$ cat src/rtl/divider_pkg.sv
// Shared types and constants for the iterative restoring divider.
// Holds the FSM state enum, the step-counter width helper and the divide-by-zero quotient.
package divider_pkg;

    typedef enum logic [1:0] {
        IDLE  = 2'd0,
        RUN   = 2'd1,
        FIXUP = 2'd2,
        DONE  = 2'd3
    } div_state_e;

    // Wide enough for any practical N; the top slices off the low N bits.
    localparam logic [63:0] DZ_QUOTIENT_ALL = '1;

    function automatic int cnt_width(input int n);
        return $clog2(n + 1);
    endfunction

endpackage

$ cat src/rtl/divider_step.sv
// One restoring shift-and-subtract step: shifts a dividend bit into the partial
// remainder and subtracts the divisor when it fits.
module divider_step #(
    parameter int N = 8
) (
    input  logic [N-2:0] rem_i,
    input  logic         bit_i,
    input  logic [N-1:0] divisor_i,
    output logic [N-1:0] rem_o,
    output logic         q_bit_o
);

    logic [N-1:0] window;
    logic [N:0]   diff;

    // The partial remainder's top bit is always zero before a shift, so N bits of window suffice.
    always_comb begin
        window  = {rem_i, bit_i};
        diff    = {1'b0, window} - {1'b0, divisor_i};
        q_bit_o = ~diff[N];
        rem_o   = diff[N] ? window : diff[N-1:0];
    end

endmodule

$ cat src/rtl/iterative_divider.sv
// Multi-cycle restoring divider with valid/ready on both sides.
// Signed operation is compiled in only when DIVIDER_SIGNED_EN is defined.
module iterative_divider
    import divider_pkg::*;
#(
    parameter int N = 8
) (
    input  logic         i_clock,
    input  logic         i_reset,
    input  logic         i_valid,
    output logic         o_ready,
    input  logic         i_signed,
    input  logic [N-1:0] i_dividend,
    input  logic [N-1:0] i_divisor,
    output logic         o_valid,
    input  logic         i_ready,
    output logic [N-1:0] o_quotient,
    output logic [N-1:0] o_remainder,
    output logic         o_div_by_zero
);

    localparam int CW = cnt_width(N);

    div_state_e   state_q, state_d;
    logic [N-1:0] shreg_q, shreg_d;
    logic [N-1:0] dvsr_q, dvsr_d;
    logic [N-1:0] rem_q, rem_d;
    logic [N-1:0] quot_q, quot_d;
    logic [CW-1:0] cnt_q, cnt_d;
    logic         dz_q, dz_d;

    logic [N-1:0] a_mag, b_mag;
    logic [N-1:0] step_rem;
    logic         step_qbit;

`ifdef DIVIDER_SIGNED_EN
    logic sgn_q, sgn_d;
    logic negq_q, negq_d;
    logic negr_q, negr_d;
    logic a_neg, b_neg;

    always_comb begin
        a_neg = i_signed & i_dividend[N-1];
        b_neg = i_signed & i_divisor[N-1];
        a_mag = a_neg ? (-i_dividend) : i_dividend;
        b_mag = b_neg ? (-i_divisor) : i_divisor;
    end
`else
    logic unused_signed;
    assign unused_signed = i_signed;

    always_comb begin
        a_mag = i_dividend;
        b_mag = i_divisor;
    end
`endif

    divider_step #(.N(N)) u_step (
        .rem_i     (rem_q[N-2:0]),
        .bit_i     (shreg_q[N-1]),
        .divisor_i (dvsr_q),
        .rem_o     (step_rem),
        .q_bit_o   (step_qbit)
    );

    always_ff @(posedge i_clock or posedge i_reset) begin
        if (i_reset) begin
            state_q <= IDLE;
            shreg_q <= '0;
            dvsr_q  <= '0;
            rem_q   <= '0;
            quot_q  <= '0;
            cnt_q   <= '0;
            dz_q    <= 1'b0;
`ifdef DIVIDER_SIGNED_EN
            sgn_q   <= 1'b0;
            negq_q  <= 1'b0;
            negr_q  <= 1'b0;
`endif
        end else begin
            state_q <= state_d;
            shreg_q <= shreg_d;
            dvsr_q  <= dvsr_d;
            rem_q   <= rem_d;
            quot_q  <= quot_d;
            cnt_q   <= cnt_d;
            dz_q    <= dz_d;
`ifdef DIVIDER_SIGNED_EN
            sgn_q   <= sgn_d;
            negq_q  <= negq_d;
            negr_q  <= negr_d;
`endif
        end
    end

    always_comb begin
        state_d = state_q;
        shreg_d = shreg_q;
        dvsr_d  = dvsr_q;
        rem_d   = rem_q;
        quot_d  = quot_q;
        cnt_d   = cnt_q;
        dz_d    = dz_q;
`ifdef DIVIDER_SIGNED_EN
        sgn_d   = sgn_q;
        negq_d  = negq_q;
        negr_d  = negr_q;
`endif
        case (state_q)
            IDLE: begin
                if (i_valid) begin
                    dz_d = (i_divisor == '0);
`ifdef DIVIDER_SIGNED_EN
                    sgn_d  = i_signed;
                    negq_d = a_neg ^ b_neg;
                    negr_d = a_neg;
`endif
                    if (i_divisor == '0) begin
                        // Remainder reports the raw dividend bits, signed or not.
                        quot_d  = DZ_QUOTIENT_ALL[N-1:0];
                        rem_d   = i_dividend;
                        state_d = DONE;
                    end else begin
                        shreg_d = a_mag;
                        dvsr_d  = b_mag;
                        rem_d   = '0;
                        quot_d  = '0;
                        cnt_d   = CW'(N);
                        state_d = RUN;
                    end
                end
            end
            RUN: begin
                shreg_d = {shreg_q[N-2:0], 1'b0};
                rem_d   = step_rem;
                quot_d  = {quot_q[N-2:0], step_qbit};
                cnt_d   = cnt_q - CW'(1);
                if (cnt_q == CW'(1)) begin
`ifdef DIVIDER_SIGNED_EN
                    state_d = sgn_q ? FIXUP : DONE;
`else
                    state_d = DONE;
`endif
                end
            end
            FIXUP: begin
`ifdef DIVIDER_SIGNED_EN
                if (negq_q) quot_d = -quot_q;
                if (negr_q) rem_d  = -rem_q;
`endif
                state_d = DONE;
            end
            DONE: begin
                if (i_ready) state_d = IDLE;
            end
            default: state_d = IDLE;
        endcase
    end

    always_comb begin
        o_ready       = (state_q == IDLE);
        o_valid       = (state_q == DONE);
        o_quotient    = quot_q;
        o_remainder   = rem_q;
        o_div_by_zero = dz_q;
    end

endmodule

$ cat config.mk
export PLATFORM = asap7
export DESIGN_NAME = iterative_divider
export DESIGN_NICKNAME = d
export VERILOG_FILES = /design/src/rtl/divider_pkg.sv /design/src/rtl/divider_step.sv /design/src/rtl/iterative_divider.sv
export SDC_FILE = /design/constraint.sdc
export NUM_CORES = 1
export LEC_CHECK = 0
export BUFFER_PORTS_ARGS = -buffer_cell BUFx2_ASAP7_75t_R
export CAP_MARGIN = 40
export CELL_PAD_IN_SITES_DETAIL_PLACEMENT = 0
export CELL_PAD_IN_SITES_GLOBAL_PLACEMENT = 1
export CORE_MARGIN = 2
export CORE_UTILIZATION = 50
export CORNER = TC
export CTS_CLUSTER_DIAMETER = 20
export DETAILED_ROUTE_END_ITERATION = 10
export PLACE_DENSITY_LB_ADDON = 0.1
export SLEW_MARGIN = 20
export SYNTH_ARGS = -nofsm -noshare
export SYNTH_HDL_FRONTEND = slang
export SYNTH_SLANG_ARGS = --single-unit
$ cat constraint.sdc
# times in ps, capacitances in fF
create_clock -name i_clock -period 530 [get_ports i_clock]
set_clock_uncertainty 15 [all_clocks]
set_input_delay 79.5 -clock i_clock [delete_from_list [all_inputs] [get_ports i_clock]]
set_output_delay 79.5 -clock i_clock [all_outputs]
set_load 0.5 [all_outputs]
## Word level (Yosys, flattened, before mapping)

Index checks and enable logic that the tools add are counted.

- $add $sub $neg: 2
- Eq/ne operators: 8
- Muxes and demuxes: 18
- Reduce and logical (&&, ||, !) cells: 8
- Bitwise logic cells: 2

Operator list:

| operator | count |
|---|---|
| $mux W8 | 7 |
| $pmux W8 S2 | 3 |
| $reduce_and A3 Y1 | 3 |
| $sub A8 B8 Y9 | 1 |
| $logic_not A8 Y1 | 1 |
| $mux W2 | 4 |
| $mux W4 | 2 |
| $pmux W2 S4 | 1 |
| $pmux W4 S2 | 1 |
| $ne A2 B2 Y1 const B | 3 |
| $eq A2 B2 Y1 const B | 2 |
| $eq A4 B1 Y1 const B | 1 |
| $reduce_and A2 Y1 | 2 |
| $sub A4 B1 Y4 const B | 1 |
| $eq A2 B1 Y1 const B | 1 |
| $logic_not A2 Y1 | 1 |
| $ne A2 B1 Y1 const B | 1 |
| $not A1 Y1 | 2 |
| $reduce_bool A2 Y1 | 1 |

- Word-level logic and storage cells: 45
- Bits in registers: 39

## Logic depth before layout (Yosys ltp)

Gate-level depths: netlist of the first run.

- Word-level depth: 4
- Gate-level depth with buffers: 11
- Gate-level depth less buffers: 10

## Cells and area by module

A second synthesis of the first run with hierarchy kept.

- Cells, all modules: 273
- Area total of the unflattened synthesis: 38.783 sq um

Modules (own cells, without submodules):

| module | cells an instance | instances | area an instance (sq um) | sequential area each (sq um) |
|---|---|---|---|---|
| iterative_divider | 207 | 1 | 30.691 | 14.784 |
| divider_step | 66 | 1 | 8.092 | 0.000 |

## Least setup slack after synthesis of the first run

No wires, ideal clock.

- Path type: register to register
- Start point: reg dvsr_q[0]
- End point: reg rem_q[4] (netlist: o_remainder[4])
- Data required time: 496.2 ps
- Arrival time: 339.9 ps
- Stages on the path, launching flop included: 12
- Path slack: 156.2 ps
- Path through: DFFASRHQNx1 > INVx1 > AND2x2 > FAx1 > MAJx2 > MAJx2 > AO32x1 > OA21x2 > BUFx6f > NAND2x1 > OA211x2 > OA22x2

- Word-level cells in the longest chain between the ends: 3

Ends and longest elaborated chain:

| what | RTL line | RTL |
|---|---|---|
| from (decl) | iterative_divider.sv:26 | `logic [N-1:0] dvsr_q, dvsr_d;` |
| from (signal assigned) | iterative_divider.sv:83 | `dvsr_q <= dvsr_d;` |
| $sub A8 B8 Y9 | divider_step.sv:19 | `diff = {1'b0, window} - {1'b0, divisor_i};` |
| $mux W8 | divider_step.sv:21 | `rem_o = diff[N] ? window : diff[N-1:0];` |
| $pmux W8 S2 | iterative_divider.sv:109 | `case (state_q)` |
| to (signal assigned) | iterative_divider.sv:84 | `rem_q <= rem_d;` |
| to (decl) | iterative_divider.sv:27 | `logic [N-1:0] rem_q, rem_d;` |

No other way between the ends.
A chain may end at the register's enable or synchronous reset.

## Worst setup path in the final report of the first run

Ends and elaborated chain as after synthesis.

==> summary.txt, run 1 <==
Clocking
  • Post-CTS Hold Buffers: 0
  • Cell at the root of the clock tree: BUFx2_ASAP7_75t_R
  • CTS H-Tree Depth: 2
  • Number of buffers inserted by post-CTS setup repair: 0
  • Later-pin clock latency in the skew report: 53 ps
  • Num Clock Sinks: 39
  • Reg clk slew, reported paths: 35 ps
  • Post-CTS sizing: 0
  • Number of CTS-inserted buffers: 5
  • Buffer levels on the longest clock path: 2
  • Clock tree from TritonCTS: done

Setup path
  • Sort of element at the start of the critical path: flip-flop
  • Data required time of the worst path: 552 ps
  • Reg2Reg Launch Point: dvsr_q[0]
  • Number of cells traversed by the worst register-to-register path: 10
  • Endpoint of the most critical register-to-register path: o_remainder[4]
  • Capturing element of the worst setup path: o_remainder[4]
  • Worst setup startpoint: dvsr_q[0]
  • Data arrival time of the critical path: 421 ps
  • Max Fanout on Critical Path: 11
  • Setup slack, reg-to-reg: 131 ps
  • Capturing element type of the critical path: flip-flop
  • Worst Path Class, Setup: flip-flop to flip-flop

Synth
  • Synthesized-area fraction occupied by xor and xnor cells: 6.22%
  • Synth Cell Area: 34.7 µm²
  • Simple-gate portion of the synthesized area: 15.6%
  • #FFs+latches synth: 39
  • Mean Syn Cell Area: 0.144 µm²
  • Synth top area share: 42.6%
  • Synthesized instance count: 240
  • Complex-gate fraction of the synthesized area: 26.5%
  • Count of distinct cell types in the synthesized netlist: 34
  • Cell accounting for the most synthesized area: DFFASRHQNx1_ASAP7_75t_R
  • Dominant combinational cell family by area after synthesis: compound AO/OA/AOI/OAI gates
  • YS warnings: 1
  • Synth area leaders: DFFASRHQNx1_ASAP7_75t_R (43%), NAND2x1_ASAP7_75t_R (6.6%), OA21x2_ASAP7_75t_R (6.5%)
  • Sequential area share after synthesis: 42.6%
  • Adder and majority gate portion of the synthesized area: 2.48%

Timing
  • Final period utilization: 75.2%
  • Rel. slew slack: 44.9%
  • Smallest setup slack after layout: 131 ps
  • Number of setup violations in the final report: 0
  • Total negative slack for setup checks: 0 ps
  • Max Slew Vio Count: 0
  • RSZ-0062 raised after global routing: no
  • Shortest period the worst path allows: 399 ps
  • Count of endpoints failing hold in the final timing report: 0
  • F_max: 2510 MHz
  • Transition time at the pin with the least slew margin: 176 ps

Global routing
  • Overall global routing resource usage: 5.52%
  • Largest net degree at the start of global routing: 40
  • Vias in the first global route: 2202
  • Total gr overflow: 0
  • Global-route wire length before repair: 1100 µm

Routing
  • Drt wl/cell: 1.80 µm
  • Overall via count from detail_route: 2410
  • Number of antenna-violating nets in the routed design: 0
  • Pre-antenna DRT Iters: 4
  • WL final: 674 µm
  • Vias per cell: 6.43
  • DRC Markers: 0
  • First DRT Iteration DRCs: 62

Power
  • Sequential power share: 31.1%
  • Worst IR Drop VDD: 3220 µV
  • PwrDens: 15400 nW/µm²
  • Sw frac: 40.1%
  • Combinational cell fraction of total power: 61.1%
  • Net switching power: 253 µW
  • P_int: 378 µW
  • Share of total power in the clock network: 7.7%
  • Cell leakage power: 0.0256 µW

Final layout
  • Filler cells: 406
  • Diode count: 0
  • Layout overhead on the synthesized area: 17.8%
  • Share of layout cells above drive strength 1: 37.8%
  • Final layout net count: 336

Floorplan
  • Die Span Y: 12.3 µm
  • Horizontal die dimension: 12.3 µm
  • FP Rows: 30
  • I/O pin total: 40
  • Die Outline Area: 152 µm²
  • Starting Density: 51.8%
  • Total core area: 66.9 µm²

Outcome
  • Result of the run: completed

Hold path
  • HP Class: input pin to flip-flop

Place
  • Quantity of I/O buffers inserted on ports: 38
  • Post-placement worst setup slack: 134 ps
  • DP Wirelength: 514 µm
  • Gp weighted congestion: 0.542

Flow run
  • Maxcap violations: 0
==> cell type report <==
class / instances / area (µm²) / area share [%]
clock buffer: 8 / 0.714 / 1.75
inverter: 31 / 1.43 / 3.50
multi-input combinational: 159 / 17.6 / 43.1
sequential: 39 / 14.8 / 36.2
tap: 60 / 1.75 / 4.28
tie: 39 / 1.71 / 4.18
timing repair buffer: 39 / 2.86 / 6.99
==> flip-flops by register name, summed over array words and instances, names as in the netlist <==
register	cells
state_q	2
cnt_q	4
o_div_by_zero	1
shreg_q	8
o_quotient	8
dvsr_q	8
o_remainder	8
==> Yosys cell counts <==
library cell and instances:
AND2x4_ASAP7_75t_R 3, OAI22x1_ASAP7_75t_R 1, AO22x1_ASAP7_75t_R 1, AND2x2_ASAP7_75t_R 11, BUFx6f_ASAP7_75t_R 1, DFFASRHQNx1_ASAP7_75t_R 39
OAI21x1_ASAP7_75t_R 4, OR2x2_ASAP7_75t_R 1, AOI22x1_ASAP7_75t_R 3, AO21x1_ASAP7_75t_R 15, AND3x1_ASAP7_75t_R 6, MAJx2_ASAP7_75t_R 5
OR3x1_ASAP7_75t_R 1, OA211x2_ASAP7_75t_R 12, AOI21x1_ASAP7_75t_R 9, INVx2_ASAP7_75t_R 1, XNOR2x1_ASAP7_75t_R 5, BUFx2_ASAP7_75t_R 9
TIEHIx1_ASAP7_75t_R 1, FAx1_ASAP7_75t_R 1, NAND2x1_ASAP7_75t_R 26, AO211x2_ASAP7_75t_R 1, OA22x2_ASAP7_75t_R 6, XNOR2x2_ASAP7_75t_R 7
AO32x1_ASAP7_75t_R 3, NOR2x1_ASAP7_75t_R 6, AO21x2_ASAP7_75t_R 1, INVx5_ASAP7_75t_R 1, AO221x1_ASAP7_75t_R 3, AND4x1_ASAP7_75t_R 2
OA21x2_ASAP7_75t_R 22, INVx1_ASAP7_75t_R 29, OR4x1_ASAP7_75t_R 3, XOR2x2_ASAP7_75t_R 1
==> power by group through the flow <==
stage	Combinational, µW	Sequential (µW)	Clock [µW]
after floorplan	347	192	0
after CTS	389	197	49.5
after detailed placement	387	200	0
after global placement	385	199	0
final	386	196	48.8
after global routing	407	200	52.7
==> critical path: stages (launching register included) <==
cell                     delay [ps]
DFFASRHQNx1_ASAP7_75t_R          69
INVx1_ASAP7_75t_R                21
AND2x2_ASAP7_75t_R               26
FAx1_ASAP7_75t_R                 25
MAJx2_ASAP7_75t_R                37
MAJx2_ASAP7_75t_R                30
AO32x1_ASAP7_75t_R               40
OA21x2_ASAP7_75t_R               45
NAND2x1_ASAP7_75t_R              21
OA211x2_ASAP7_75t_R              29
OA22x2_ASAP7_75t_R               22
==> kinds of logic (layout without fill, tap and decap cells) <==
kind of cell / after synthesis / in the layout
and+or+nand+nor: 59 / 59
buffers and inverters: 41 / 78
adders and majority gates: 6 / 6
other: 1 / 39
AOI/OAI and AO/OA: 81 / 81
DFF: 39 / 39
xor gates and xnor gates: 13 / 13
==> how the worst min path moves through the flow <==
stage,start,end,slack [ps],cells after the start
5_1_grt,i_ready,state_q[0],13,2
6_report,i_ready,state_q[0],18,2
2_1_floorplan,shreg_q[0],shreg_q[0],40,1
4_1_cts,i_ready,state_q[0],16,2
3_3_place_gp,shreg_q[3],shreg_q[3],41,1
3_5_place_dp,shreg_q[0],shreg_q[0],42,1
==> per-layer routing <==
metal	track usage, %	up-vias	wire length (µm)
M1	-	914	-
M2	12.4	1335	261
M3	10.6	130	319
M4	1.95	31	53
M5	2.18	0	39
M6	0	0	0
M7	0	-	0
==> stage by stage <==
stage               cells  area (µm²)  hold slack, ps  utilization, %  total power [µW]
floorplan             278        36.3            39.5               -               539
global placement      367        40.1            41.3            60.0               584
detailed placement    367        40.1            42.0            60.0               587
CTS                   375        40.9            16.1            61.0               635
global route          375        40.9            12.7            61.0               660
finish                375        40.9            18.1            61.0               631
==> placed cells by master (no fill, tap or decap), types with 2 or more instances in the layout <==
master | synthesis | layout
AO21x1_ASAP7_75t_R | 15 | 15
NAND2x1_ASAP7_75t_R | 26 | 26
AND3x1_ASAP7_75t_R | 6 | 6
OA211x2_ASAP7_75t_R | 12 | 12
AOI21x1_ASAP7_75t_R | 9 | 9
OA22x2_ASAP7_75t_R | 6 | 6
NOR2x1_ASAP7_75t_R | 6 | 6
DFFASRHQNx1_ASAP7_75t_R | 39 | 39
XNOR2x1_ASAP7_75t_R | 5 | 5
MAJx2_ASAP7_75t_R | 5 | 5
XNOR2x2_ASAP7_75t_R | 7 | 7
BUFx2_ASAP7_75t_R | 9 | 45
AND2x4_ASAP7_75t_R | 3 | 3
AO32x1_ASAP7_75t_R | 3 | 3
INVx1_ASAP7_75t_R | 29 | 29
AO221x1_ASAP7_75t_R | 3 | 3
AND4x1_ASAP7_75t_R | 2 | 2
AOI22x1_ASAP7_75t_R | 3 | 3
AND2x2_ASAP7_75t_R | 11 | 11
OA21x2_ASAP7_75t_R | 22 | 22
OAI21x1_ASAP7_75t_R | 4 | 4
TIEHIx1_ASAP7_75t_R | 1 | 39
OR4x1_ASAP7_75t_R | 3 | 3
(Power assumes the default switching activity.)
==> run 2: changes to the inputs <==
ABC_AREA = 1   (was not set)
CORE_UTILIZATION = 46   (was 50)
clock period = 400 ps   (was 530 ps; I/O delays follow)
==> run 2 against run 1 <==
Effect of this change: synthesized area rose by 13%; cell area increased by 14%; register-to-register slack got worse by 95 ps; largest cell class unchanged.
==> summary.txt, run 2 <==
Outcome
  • Result of the run: completed

Synth
  • Count of distinct cell types in the synthesized netlist: 27
  • Synth top area share: 37.7%
  • Post-synth top flop: DFFASRHQNx1_ASAP7_75t_R
  • Most instantiated cells after synthesis: INVx1_ASAP7_75t_R (45), NOR2x1_ASAP7_75t_R (45), DFFASRHQNx1_ASAP7_75t_R (39), AO21x1_ASAP7_75t_R (30), NAND2x1_ASAP7_75t_R (29)
  • Share of async-settable or async-resettable flops after synthesis: 100%
  • Complex-gate fraction of the synthesized area: 24.4%
  • #FFs+latches synth: 39
  • Simple-gate portion of the synthesized area: 21.8%
  • Synthesized instance count: 297
  • Cell accounting for the most synthesized area: DFFASRHQNx1_ASAP7_75t_R
  • Synthesized-area fraction occupied by xor and xnor cells: 7.02%
  • Sequential area share after synthesis: 37.7%
  • Dominant combinational cell family by area after synthesis: compound AO/OA/AOI/OAI gates
  • YS warnings: 1
  • Adder and majority gate portion of the synthesized area: 0.520%
  • Synth Cell Area: 39.3 µm²
  • Synth area leaders: DFFASRHQNx1_ASAP7_75t_R (38%), NOR2x1_ASAP7_75t_R (10%), AOI21x1_ASAP7_75t_R (7.7%)
  • Mean Syn Cell Area: 0.132 µm²

Timing
  • Number of setup violations in the final report: 0
  • Transition time at the pin with the least slew margin: 120 ps
  • Smallest hold slack: 5.86 ps
  • F_max: 2750 MHz
  • Rel. slew slack: 62.6%
  • Total negative slack for setup checks: 0 ps
  • Count of endpoints failing hold in the final timing report: 0
  • Max Slew Vio Count: 0
  • RSZ-0062 raised after global routing: no
  • Final period utilization: 90.9%
  • Shortest period the worst path allows: 364 ps

Global routing
  • Largest net degree at the start of global routing: 40
  • Global-route wire length before repair: 1180 µm
  • Total gr overflow: 0
  • Vias in the first global route: 2451
  • Overall global routing resource usage: 5.03%

Routing
  • Number of antenna-violating nets in the routed design: 0
  • M4 layer wire length in the routed design: 60 µm
  • First DRT Iteration DRCs: 31
  • Routed length on M2: 312 µm
  • DRC Markers: 0
  • DR top layer: M5
  • Overall via count from detail_route: 2675
  • Pre-antenna DRT Iters: 2
  • WL final: 719 µm
  • WL M3: 325 µm
  • Vias per cell: 5.96
  • Drt wl/cell: 1.60 µm

Floorplan
  • I/O pin total: 40
  • Starting Density: 48.0%
  • Die Outline Area: 175 µm²
  • Total core area: 81.8 µm²
  • Die Span Y: 13.2 µm
  • FP Rows: 33
  • Horizontal die dimension: 13.2 µm

Final layout
  • Diode count: 0
  • Finished Layout Cells: 449
  • Most frequent cells in the layout: BUFx2_ASAP7_75t_R (52), NOR2x1_ASAP7_75t_R (45), INVx1_ASAP7_75t_R (45)
  • Layout overhead on the synthesized area: 18.4%
  • Share of the core filled with cells in the final layout: 56.8%
  • Final layout net count: 404
  • Most common cell after layout, fill and taps aside: BUFx2_ASAP7_75t_R
  • Share of layout cells above drive strength 1: 23.5%
  • Filler cells: 507

Setup path
  • Endpoint of the most critical register-to-register path: o_remainder[6]
  • Data required time of the worst path: 423 ps
  • Worst Path Class, Setup: flip-flop to flip-flop
  • Reg2Reg Launch Point: shreg_q[7]
  • Worst setup startpoint: shreg_q[7]
  • Number of cells traversed by the worst register-to-register path: 9
  • Sort of element at the start of the critical path: flip-flop
  • Max Fanout on Critical Path: 11
  • Setup slack, reg-to-reg: 36 ps
  • Capturing element of the worst setup path: o_remainder[6]
  • Data arrival time of the critical path: 386 ps
  • Capturing element type of the critical path: flip-flop

Place
  • Quantity of I/O buffers inserted on ports: 38
  • Gp weighted congestion: 0.539
  • DP Wirelength: 560 µm
  • Placed Cells: 432

Power
  • Post-layout power: 982 µW
  • PwrDens: 21100 nW/µm²
  • Cell leakage power: 0.0273 µW
  • Worst IR Drop VDD: 5470 µV

Clocking
  • Buffer levels on the longest clock path: 2
  • CTS H-Tree Depth: 2
  • Clock tree from TritonCTS: done
  • Number of CTS-inserted buffers: 5
  • Reg clk slew, reported paths: 45 ps
  • Post-CTS sizing: 0
  • Later-pin clock latency in the skew report: 57 ps
  • Cell at the root of the clock tree: BUFx2_ASAP7_75t_R
  • Num Clock Sinks: 39

Hold path
  • HP Class: input pin to flip-flop

Flow run
  • Maxcap violations: 0
==> run 2: changes by cell type after synthesis, sizes merged, moves of 6 or more <==
cell / previous run / this run
OA22: 6 / 0
OA211: 12 / 0
NOR2: 6 / 47
AOI22: 3 / 9
XOR2: 1 / 10
INV: 31 / 47
AO21: 16 / 30
AND2: 14 / 8
AOI21: 9 / 26
OAI21: 4 / 19
OA21: 22 / 0
==> run 2: what timing repair did <==
item                       in CTS  in global routing
hold endpoints to repair        0                  9
setup buffers                   0                  0
hold buffers                    0                  9
setup endpoints to repair       0                  0
==> run 2: metal layers <==
layer / global-route usage, % / vias to the layer above
M1: - / 1063
M2: 11.7 / 1478
M3: 9.40 / 113
M4: 2.23 / 21
M5: 1.23 / 0
M6: 0 / 0
M7: 0 / -
==> run 2: critical path: stages, from the launching register on <==
cell and delay, ps:
DFFASRHQNx1_ASAP7_75t_R 84, INVx1_ASAP7_75t_R 19, NOR2x1_ASAP7_75t_R 20, FAx1_ASAP7_75t_R 46, OAI21x1_ASAP7_75t_R 23, AOI21x1_ASAP7_75t_R 25, AOI21x1_ASAP7_75t_R 51, AOI21x1_ASAP7_75t_R 27
OAI21x1_ASAP7_75t_R 17, AOI21x1_ASAP7_75t_R 15
==> run 2: worst min-delay path by stage <==
stage / startpoint / to / depth (start not counted) / slack, ps
2_1_floorplan: o_div_by_zero / o_div_by_zero / 1 / 41
3_3_place_gp: o_quotient[1] / o_quotient[1] / 1 / 43
3_5_place_dp: o_quotient[4] / o_quotient[4] / 1 / 43
4_1_cts: i_dividend[0] / shreg_q[0] / 2 / 0.7
5_1_grt: i_ready / state_q[1] / 3 / 3
6_report: i_ready / state_q[1] / 3 / 6
==> run 2: final cells by class <==
cell class / count / area (µm²) / area share, %
Clock buffer: 5 / 0.365 / 0.784
Clock inverter: 3 / 0.496 / 1.07
Inverter: 47 / 2.08 / 4.48
Multi-Input combinational cell: 197 / 21.1 / 45.4
Sequential cell: 39 / 14.8 / 31.8
Tap cell: 66 / 1.92 / 4.14
Tie cell: 39 / 1.71 / 3.67
Timing Repair Buffer: 53 / 4.01 / 8.62
==> run 2: metrics by stage <==
step	setup WS (ps)	instance area, µm²
floorplan	77.2	40.9
global placement	47.4	45.0
detailed placement	42.6	45.0
CTS	33.8	45.8
global route	17.2	46.5
finish	36.3	46.5
==> run 2: where the power goes <==
part / switching [µW] / internal [µW] / leakage (µW) / total, µW
registers: 75.1 / 197 / 0.00671 / 272
logic: 362 / 285 / 0.0199 / 647
clock network: 44.9 / 17.3 / 0.000671 / 62.3
==> run 2: cell families (layout without fill, tap and decap cells) <==
family / Yosys count / count (layout)
AO/OA/AOI/OAI: 87 / 87
XOR/XNOR: 17 / 17
adder cells (fa/ha/maj): 1 / 1
buffers and inverters: 60 / 108
flip-flops: 39 / 39
other: 1 / 39
AND/OR/NAND/NOR: 92 / 92
